$ cat config.mk
export PLATFORM = ihp-sg13g2
export DESIGN_NAME = coefficient_rf_readback
export DESIGN_NICKNAME = d
export VERILOG_FILES = /design/src/rtl/coefficient_rf_readback.sv
export SDC_FILE = /design/constraint.sdc
export NUM_CORES = 1
export LEC_CHECK = 0
export BUFFER_PORTS_ARGS = -buffer_cell sg13g2_buf_2
export CORE_ASPECT_RATIO = 1.75
export CORE_MARGIN = 24
export CORE_UTILIZATION = 57
export CTS_CLUSTER_SIZE = 8
export DETAILED_ROUTE_END_ITERATION = 10
export GPL_TIMING_DRIVEN = 1
export PLACE_DENSITY_LB_ADDON = 0.08
export SETUP_SLACK_MARGIN = 0.1
export SLEW_MARGIN = 0
export SYNTH_ARGS = -nofsm -noshare
export SYNTH_HDL_FRONTEND = slang
export SYNTH_SLANG_ARGS = --single-unit
$ cat constraint.sdc
create_clock -name i_clk -period 3.55 [get_ports i_clk]
set_clock_uncertainty 0.2 [all_clocks]
set_input_delay 0 -clock i_clk [delete_from_list [all_inputs] [get_ports i_clk]]
set_output_delay 0 -clock i_clk [all_outputs]
set_load 0.02 [all_outputs]
$ cat src/rtl/coefficient_rf_readback.sv
// Dumps NUM_ROWS coefficient RF rows (306 bits each) as 39 bytes per row over a valid/ready port.
// First valid 3 cycles after the DUMP edge, 2-cycle gap between rows; bytes hold until the sink accepts.
module coefficient_rf_readback #(
  parameter int NUM_ROWS = 50
) (
  input  logic         i_clk,
  input  logic         i_rstn,
  input  logic         conf_sys_ctrl_reg_DUMP,
  input  logic         conf_sys_ctrl_reg_RESET,
  input  logic         conf_sys_ctrl_reg_INIT,
  input  logic         conf_sys_ctrl_reg_LOAD,
  output logic [5:0]   rb_a,
  output logic         rb_active,
  output logic         rb_web,
  output logic [305:0] rb_bweb,
  input  logic [127:0] coefficient_rf_part1_q,
  input  logic [127:0] coefficient_rf_part2_q,
  input  logic [49:0]  spin_polarity_q,
  output logic [7:0]   out_GPIO_data,
  output logic         out_GPIO_valid,
  input  logic         in_GPIO_ready,
  output logic         dump_done
);

  localparam logic [5:0] LP_LAST_ROW  = 6'(NUM_ROWS - 1);
  localparam logic [5:0] LP_LAST_BYTE = 6'd38;

  typedef enum logic [2:0] {
    S_IDLE,
    S_READ,
    S_CAPTURE,
    S_SEND,
    S_DONE
  } state_t;

  state_t         r_state;
  state_t         w_state_nxt;
  logic [5:0]     r_row;
  logic [5:0]     w_row_nxt;
  logic [5:0]     r_byte_cnt;
  logic [5:0]     w_byte_cnt_nxt;
  logic [305:0]   r_sr;
  logic [305:0]   w_sr_nxt;
  logic           r_dump_done;
  logic           w_dump_done_nxt;
  logic           r_dump_q;
  logic           r_reset_q;
  logic           w_start;
  logic           w_abort;
  logic           w_hs;

  assign w_start = conf_sys_ctrl_reg_DUMP & ~r_dump_q;
  assign w_abort = conf_sys_ctrl_reg_RESET & ~r_reset_q;
  assign w_hs    = (r_state == S_SEND) & in_GPIO_ready;

  assign rb_web  = 1'b1;
  assign rb_bweb = {306{1'b1}};

  always_ff @(posedge i_clk or negedge i_rstn) begin
    if (!i_rstn) begin
      r_state <= S_IDLE;
    end else begin
      r_state <= w_state_nxt;
    end
  end

  always_ff @(posedge i_clk or negedge i_rstn) begin
    if (!i_rstn) begin
      r_row       <= 6'd0;
      r_byte_cnt  <= 6'd0;
      r_sr        <= '0;
      r_dump_done <= 1'b0;
      r_dump_q    <= 1'b0;
      r_reset_q   <= 1'b0;
    end else begin
      r_row       <= w_row_nxt;
      r_byte_cnt  <= w_byte_cnt_nxt;
      r_sr        <= w_sr_nxt;
      r_dump_done <= w_dump_done_nxt;
      r_dump_q    <= conf_sys_ctrl_reg_DUMP;
      r_reset_q   <= conf_sys_ctrl_reg_RESET;
    end
  end

  always_comb begin
    w_state_nxt     = r_state;
    w_row_nxt       = r_row;
    w_byte_cnt_nxt  = r_byte_cnt;
    w_sr_nxt        = r_sr;
    w_dump_done_nxt = r_dump_done;

    case (r_state)
      S_IDLE: begin
        if (w_start && !conf_sys_ctrl_reg_INIT && !conf_sys_ctrl_reg_LOAD) begin
          w_row_nxt       = 6'd0;
          w_dump_done_nxt = 1'b0;
          w_state_nxt     = S_READ;
        end
      end
      S_READ: begin
        w_state_nxt = S_CAPTURE;
      end
      S_CAPTURE: begin
        // RF data for the address driven in READ is on the q buses now.
        w_sr_nxt       = {spin_polarity_q, coefficient_rf_part2_q, coefficient_rf_part1_q};
        w_byte_cnt_nxt = 6'd0;
        w_state_nxt    = S_SEND;
      end
      S_SEND: begin
        if (w_hs) begin
          if (r_byte_cnt == LP_LAST_BYTE) begin
            if (r_row == LP_LAST_ROW) begin
              w_dump_done_nxt = 1'b1;
              w_state_nxt     = S_DONE;
            end else begin
              w_row_nxt   = r_row + 6'd1;
              w_state_nxt = S_READ;
            end
          end else begin
            w_sr_nxt       = {r_sr[297:0], 8'h00};
            w_byte_cnt_nxt = r_byte_cnt + 6'd1;
          end
        end
      end
      S_DONE: begin
        if (!conf_sys_ctrl_reg_DUMP) begin
          w_state_nxt = S_IDLE;
        end
      end
      default: begin
        w_state_nxt = S_IDLE;
      end
    endcase

    if (w_abort) begin
      w_state_nxt     = S_IDLE;
      w_row_nxt       = 6'd0;
      w_byte_cnt_nxt  = 6'd0;
      w_dump_done_nxt = 1'b0;
    end
  end

  // Outputs decode registered state only, so an async reset clears them immediately.
  always_comb begin
    out_GPIO_valid = (r_state == S_SEND);
    out_GPIO_data  = 8'h00;
    if (r_state == S_SEND) begin
      if (r_byte_cnt == LP_LAST_BYTE) begin
        out_GPIO_data = {6'b0, r_sr[305:304]};
      end else begin
        out_GPIO_data = r_sr[305:298];
      end
    end
    rb_active = (r_state == S_READ) || (r_state == S_CAPTURE);
    rb_a      = rb_active ? r_row : 6'd0;
    dump_done = r_dump_done;
  end

endmodule

; Word level (Yosys, flattened, before mapping)
; Index checks and enable logic that the tools add are counted.
; W data, S select, Z words.
[classes]
n_addsub = 2
n_mul = 0
div_mod_pow = 0
magnitude_cmp = 0
eq_ne = 15
shift = 0
muxes = 29
n_bitwise = 5
n_reduce_logical = 14
[op_table]
columns = op, count
row1 = $mux W306, 2
row2 = $pmux W306 S2, 1
row3 = $mux W6, 9
row4 = $pmux W6 S2, 2
row5 = $mux W3, 6
row6 = $mux W8, 2
row7 = $pmux W3 S5, 1
row8 = $add A6 B1 Y6 const B, 2
row9 = $eq A6 B6 Y1 const B, 2
row10 = $ne A3 B3 Y1 const B, 4
row11 = $reduce_and A5 Y1, 2
row12 = $ne A3 B1 Y1 const B, 3
row13 = $eq A3 B2 Y1 const B, 2
row14 = $reduce_and A3 Y1, 2
row15 = $reduce_bool A3 Y1, 2
row16 = $mux W1, 5
row17 = $reduce_and A4 Y1, 1
row18 = $and A1 B1 Y1, 3
row19 = $eq A3 B1 Y1 const B, 1
row20 = $eq A3 B3 Y1 const B, 1
row21 = $logic_not A3 Y1, 1
row22 = $logic_and A1 B1 Y1, 2
row23 = $logic_not A1 Y1, 2
row24 = $ne A2 B1 Y1 const B, 1
row25 = other kinds (5), 6
[word_totals]
register_bits = 324
latchBits = 0
ram_bits = 0
rom_bits = 0
output_inout_bits = 324
elab_cells = 72
n_memories = 0

; Depth between registers and ports, before layout
; Gate-level depths: netlist of the first run.
[depth]
word_depth = 7
ltp_mapped = 10
depth_no_buf = 5

; Least setup slack after synthesis of the first run
; OpenSTA, ideal clock, no wires.
[synth_path]
path_kind = reg2reg
start = reg r_byte_cnt[2]
end = reg r_byte_cnt[4]
setup_ns = 0.138
t_arrival_ns = 0.979
required_time_ns = 3.212
path_slack_ns = 2.232
stages_incl_launch_ff = 10
path_buffers = 4
synth_period_minus_slack_ns = 1.318
path_cell_list = dfrbpq_1 -> nor2b_2 -> nand3_1 -> buf_4 -> nand2_2 -> a21oi_2 -> buf_8 -> buf_16 -> buf_16 -> a221oi_1
[synth_between]
elab_chain_cells = 5
elab_cells_between_ends = 8
classes_between = add/sub: 1 / eq/ne: 2 / mux: 4 / reduce/logical: 1
[synth_lines]
columns = item, line_no
row1 = from (decl), 40  ; logic [5:0] r_byte_cnt;
row2 = from (signal assigned), 77  ; r_byte_cnt <= w_byte_cnt_nxt;
row3 = $add A6 B1 Y6, 121  ; w_byte_cnt_nxt = r_byte_cnt + 6'd1;
row4 = $mux W6, 111  ; if (r_byte_cnt == LP_LAST_BYTE) begin
row5 = $mux W6, 110  ; if (w_hs) begin
row6 = $pmux W6 S2, 92  ; case (r_state)
row7 = $mux W6, 135  ; if (w_abort) begin
; Parallel ways exist; a longest one is shown, timed or not. The select of a mux whose other input is x is not followed.
; A chain may end at the register's enable or synchronous reset.

; Worst setup path after layout of the first run
[layout_path]
start = in conf_sys_ctrl_reg_RESET
end = reg r_dump_done, in the netlist dump_done
[layout_between]
elab_chain_cells = 3
elab_cells_between_ends = 8
classes_between = eq/ne: 4 / mux: 1 / bitwise: 1 / reduce/logical: 2
[layout_lines]
columns = item, line_no
row1 = from (decl), 9  ; input logic conf_sys_ctrl_reg_RESET,
row2 = $and A1 B1 Y1 *, 53  ; assign w_abort = conf_sys_ctrl_reg_RESET & ~r_reset_q;
row3 = "$ne A3 B1 Y1 (no source line), or another cell as far along", -
row4 = $reduce_and A5 Y1 (no source line), -
row5 = to (signal assigned), 79  ; r_dump_done <= w_dump_done_nxt;
row6 = to (decl), 44  ; logic r_dump_done;
; Every way passes the cells marked *; elsewhere a longest branch is shown, timed or not.

==> results of run 1 <==
==> layer usage <==
layer,up-vias,part of all wire,track usage
Metal1,6325,-,-
Metal2,6022,0.51,0.2958
Metal5,-,0,0
Metal3,223,0.48,0.2089
Metal4,0,0.019,0.002666
==> path summary, 6_finish.rpt <==
| kind | slack, ns | cells past startpoint | to |
|---|---|---|---|
| min in group asynchronous | 0.11 | 2 | r_sr[114] |
| worst min-delay path | 0.08 | 4 | r_sr[5] |
| worst max register to register | 1.44 | 9 | r_sr[294] |
| max in group asynchronous | 1.88 | 7 | r_sr[56] |
| worst max-delay path | 1.38 | 9 | dump_done |
| worst min register to register | 0.11 | 2 | r_sr[3] |
==> where the power goes <==
part	total, mW	internal (mW)	switching (mW)
logic	4.04	2.48	1.56
clock network	3.45	2.33	1.12
registers	8.09	7.41	0.672
==> final cells by class <==
type	count	area (um^2)	share of cell area
Clock buffer	57	2586	0.06136
Clock inverter	1	10.89	0.0002584
Inverter	20	108.9	0.002584
Multi-Input combinational cell	735	12040	0.2857
Sequential cell	324	15870	0.3767
Tie cell	307	2228	0.05288
Timing Repair Buffer	803	9292	0.2205
==> worst max-delay path: stages <==
cell	delay [ns]
dlygate4sd3_1	0.35
dlygate4sd3_1	0.38
buf_2	0.09
nor2b_1	0.15
buf_1	0.21
nor2_2	0.16
a221oi_1	0.49
a21oi_1	0.17
a21oi_1	0.10
==> kinds of logic after synthesis <==
family	count (synthesis)	synth area share
buffers and inverters	413	0.1400
and+or+nand+nor	93	0.02543
muxes	588	0.3287
other	1	0.0002236
xor gates and xnor gates	1	0.0004472
AOI/OAI and AO/OA	53	0.01626
DFF	324	0.4890
==> cell usage after synthesis, drive strengths merged, types with 4 or more instances <==
library cell,number,area (um^2)
nand4,4,43.55
nand2b,5,45.36
inv,20,108.9
nand2,30,225.0
nand3,9,81.65
nor3,8,72.58
buf,393,4436
mux2,588,10670
nor2b,6,65.32
and2,10,90.72
a21o,4,50.80
a21oi,16,156.0
o21ai,27,244.9
nor2,11,87.09
dfrbpq,324,15870
==> flip-flops by register name (all words and copies together), names as in the netlist <==
| register | flops |
|---|---|
| r_byte_cnt | 6 |
| r_dump_q | 1 |
| r_reset_q | 1 |
| dump_done | 1 |
| r_row | 6 |
| r_state | 3 |
| r_sr | 306 |
==> repair_timing <==
item / CTS / global route
endpoints found under the hold margin: 331 / 1
hold buffers: 313 / 1
setup buffers: 0 / 0
endpoints found under the setup margin: 0 / 0
==> stage by stage <==
stage	setup slack, ns	hold slack (ns)	std cells	util
final	1.383	0.07908	2247	0.7552
after global routing	1.272	0.04523	2247	0.7552
after CTS	1.445	0.002815	2246	0.7549
after detailed placement	1.452	-0.09122	1875	0.6167
after global placement	1.552	-0.09383	1875	0.6167
after floorplan	2.232	-0.1678	1779	-
==> run metrics, run 1 <==
status=finished, final reports clean; antenna violations before repair=0; antenna diode count=0; detailed-route DRC error count=0; total power per unit cell area=roughly 370 nW/um^2; CORE AREA=between 50000 and 60000 um^2; Skew-Pair Late Insertion Delay=approximately 0.28 ns; leakage power figure=between 1000 and 1500 nW; startpoint of the most critical register-to-register path=r_byte_cnt[2]; Max-cap violations=0; primary flip-flop cell chosen by synthesis mapping=dfrbpq_1; Bufs on Longest Clock Path=3; fmax=between 400 and 500 MHz; routed length on Metal4=between 1 and 1.5 mm; largest fanout on the critical path=8; syn avg cell area=between 20 and 25 um^2; kind of start point of the critical path=primary input; sequential element share of the synthesized area=0.4890; hold path startpoint=coefficient_rf_part1_q[5]; count of input and output buffers=roughly 330; drt first-iter violations=708; First-pass DRT Iterations=4; WP data arrival=2.11 ns; CTS H-Tree Depth=3; CP Launch Point=conf_sys_ctrl_reg_RESET; count of warnings emitted by yosys=1; Num CTS Buffers=50; RSZ-0062 raised after global routing=false; setup-violating endpoint count in the final report=0; routed wire length=just over 80 mm; total Metal3 wirelength after detailed routing=around 38 mm; IR drop worst, VDD=0.005220 V; Filler Cell Count=1970; area growth from synthesis to layout=29.80%; flip-flop and latch count after synthesis=~320; total via count in the routed design=between 10k and 15k; total power=roughly 16 mW; routability-driven placement congestion ratio=0.6661; maximum number of pins on one net before global-route repair=9; row cnt=between 80 and 90; Metal2 WL=between 40 and 50 mm; leading cell types in the layout, fill and taps excluded=mux2_1, buf_2, dfrbpq_1, dlygate4sd3_1, tiehi; root cell of the clock tree=buf_16; vertical extent of the die=approximately 360 um; Crit. End Element=flip-flop; leading cell type in the layout, fill and taps excluded=mux2_1; Resized Gates After CTS=0; pins over their fanout limit=0; Initial Utilization=0.5818; CTS tree=built; Overflow after GRT=0; antenna-violating nets left=0; post-route design area=around 42000 um^2; number of global-route vias before repair=between 10k and 15k; HPWL after detailed placement=about 60 mm; Die Outline Area=83070 um^2; Final Critical Period=roughly 2.2 ns; Post-Synthesis Cell Area=around 32000 um^2; Crit path required time=about 3.5 ns; measured slew at the worst slew-check pin=~0.56 ns; routed wirelength normalized by instance count=approximately 36 um; HP Class=in -> reg; share of cells above drive strength 1=0.1771; TritonCTS Sinks=324; first-pass GRT wire length=around 120 mm; final-stage net count=about 2.6k; post-CTS clock slew at the launch and capture registers of the worst setup and hold paths=0.02 ns; horizontal die dimension=between 200 and 250 um; Tapcells=0; worst rel slew slack=0.7778; number of max-slew violations in the final report=0; Tcrit/Tclk final=0.6104; Setup CP Type=in -> reg; number of endpoints with negative hold slack in the final report=0; Via-to-Cell Ratio=5.594; synthesized instance count=roughly 1.5k; aggregate negative setup slack=0 ns; placed standard-cell area=between 30000 and 40000 um^2; library cells used by synthesis=33; global router's overall resource usage=0.1249; I/O pins=between 600 and 700
Power figures use the tool's default switching activity.
==> run 2, diff against run 1 <==
--- a/config.mk
+++ b/config.mk
@@ -8,7 +8,7 @@
 export BUFFER_PORTS_ARGS = -buffer_cell sg13g2_buf_2
 export CORE_ASPECT_RATIO = 1.75
 export CORE_MARGIN = 24
-export CORE_UTILIZATION = 57
+export CORE_UTILIZATION = 53
 export CTS_CLUSTER_SIZE = 8
 export DETAILED_ROUTE_END_ITERATION = 10
 export GPL_TIMING_DRIVEN = 1
==> constraint.sdc (replaced) <==
create_clock -name i_clk -period 2 [get_ports i_clk]
set_clock_uncertainty 0.2 [all_clocks]
set_input_delay 0 -clock i_clk [delete_from_list [all_inputs] [get_ports i_clk]]
set_output_delay 0 -clock i_clk [all_outputs]
set_load 0.02 [all_outputs]
==> run 2 against run 1 <==
  * Largest power group unchanged
  * Critical path depth is 3 lower
  * Combinational power is 80% higher
  * Critical endpoint is now r_sr[102]
  * Global-route usage is 0.72 points lower
  * Largest cell class unchanged
==> run metrics, run 2 (synthesized netlist as in run 1, its figures left out) <==
fmax=roughly 590 MHz; RSZ-0062 raised after global routing=false; routability-driven placement congestion ratio=~0.7; Metal2 routing resource usage after global routing=0.2824; total power per unit cell area=around 650 nW/um^2; measured slew at the worst slew-check pin=between 0.3 and 0.4 ns; Slowest cell on crit path=buf_1; largest registers ranked by flip-flop count=r_sr (306), r_byte_cnt (6), r_row (6); IR drop worst, VDD=0.009396 V; status=finished, final reports clean; number of global-route vias before repair=~14k; count of input and output buffers=approximately 330; routed wirelength normalized by instance count=~35 um; worst rel slew slack=0.8745; Max-cap violations=0; antenna-violating nets left=0; area growth from synthesis to layout=30.84%; aggregate negative setup slack=0 ns; Final Critical Period=about 1.7 ns; count of non-filler cells in the finished layout=between 2k and 2.5k; Num CTS Buffers=50; Setup CP Type=reg -> reg; HPWL after detailed placement=about 61 mm; number of max-slew violations in the final report=0; Initial Utilization=0.5411; TritonCTS Sinks=roughly 320; layer with the highest usage=Metal2; Inst Count DP=between 1.5k and 2k; global router's overall resource usage=0.1178; routed wire length=a little over 80 mm; I/O pins=roughly 640; setup slack on the worst flop-to-flop path=between 0.3 and 0.4 ns; Die Outline Area=88250 um^2; CTS tree=built; setup-violating endpoint count in the final report=0; pins over their fanout limit=0; Skew-Pair Late Insertion Delay=~0.28 ns; Largest stage delay, worst path=0.26 ns; maximum number of pins on one net before global-route repair=9; post-CTS clock slew at the launch and capture registers of the worst setup and hold paths=roughly 0.030 ns; kind of start point of the critical path=flip-flop; total via count in the routed design=roughly 13k; leading cell types in the layout, fill and taps excluded=mux2_1, buf_2, dfrbpq_1, dlygate4sd3_1, tiehi; detailed-route DRC error count=0; Bufs on Longest Clock Path=3; vertical extent of the die=approximately 380 um; Crit path required time=1.95 ns; HP Class=in -> reg; leakage power figure=1534 nW; drt first-iter violations=535; Tapcells=0; Overflow after GRT=0; Tcrit/Tclk final=0.8482; antenna violations before repair=0; sequence of cells on the critical path=nand3b_1 > buf_1 > buf_1 > buf_1 > mux2_1 > mux2_1; GR Metal4 Demand/Resource=0.002865; Metal3 usage in global routing=0.1939; root cell of the clock tree=buf_16; horizontal die dimension=235.1 um; Reg with most FFs=r_sr; leading cell type in the layout, fill and taps excluded=mux2_1; row cnt=85; CTS H-Tree Depth=3; Via-to-Cell Ratio=5.500; First-pass DRT Iterations=5; most prevalent standard cell on the critical path=buf_1; CORE AREA=between 50000 and 60000 um^2; number of endpoints with negative hold slack in the final report=0; first-pass GRT wire length=115.8 mm; antenna diode count=0; Crit. End Element=flip-flop; WP data arrival=approximately 1.7 ns; share of cells above drive strength 1=0.1873; largest fanout on the critical path=8; Resized Gates After CTS=0; number of flip-flops in the largest register=306; final-stage net count=2581
## run 2: metal layers
layer	vias to the layer above	routed length [um]
Metal5	-	0
Metal1	6372	-
Metal2	5953	40980
Metal4	0	1627
Metal3	181	37880
## run 2: layout make-up
type / count / area (um^2)
fillers: 2359 / 17520
flip-flops and latches: 324 / 15870
multi-input cells: 735 / 12040
repair buffers: 830 / 9629
clock buffers: 57 / 2586
tie cells: 307 / 2228
inverters: 20 / 108.9
clock inverters: 1 / 10.89
## run 2: worst paths after layout
path,startpoint,end,cells past startpoint
max,r_state[2],r_sr[102],6
min,coefficient_rf_part1_q[1],r_sr[1],4
max reg2reg,r_state[2],r_sr[102],6
min reg2reg,r_sr[2],r_sr[2],2
max in group asynchronous,i_rstn,r_sr[202],5
min in group asynchronous,i_rstn,r_sr[18],3
## run 2: repair_timing
action | CTS | global route
setup endpoints to repair | 0 | 0
hold endpoints to repair | 337 | 1
hold buffers | 313 | 1
setup buffers | 0 | 0
## run 2: through the flow
step           instance area [um^2]  hold WS [ns]  worst slack, ns    util  total power, mW
2_1_floorplan                 34680       -0.1678           0.6824       -            20.80
4_1_cts                       42460      0.001356           0.2983  0.7077            27.73
3_3_place_gp                  34730      -0.09396           0.3494  0.5790            21.04
3_5_place_dp                  34750      -0.09154           0.3102  0.5792            21.18
6_report                      42470       0.07034           0.3036  0.7079            27.75
5_1_grt                       42470       0.03988           0.1994  0.7079            28.80
## run 2: power by group
group | internal (mW) | switching [mW]
clock | 4.14 | 1.99
sequential | 13.2 | 1.17
combinational | 4.51 | 2.77
## run 2: critical path, delay by kind of cell (launching register included)
| family | cells | cell delay [ns] |
|---|---|---|
| buffers and inverters | 3 | 0.69 |
| flip-flops | 1 | 0.24 |
| multiplexers | 2 | 0.33 |
| AND/OR/NAND/NOR | 1 | 0.12 |
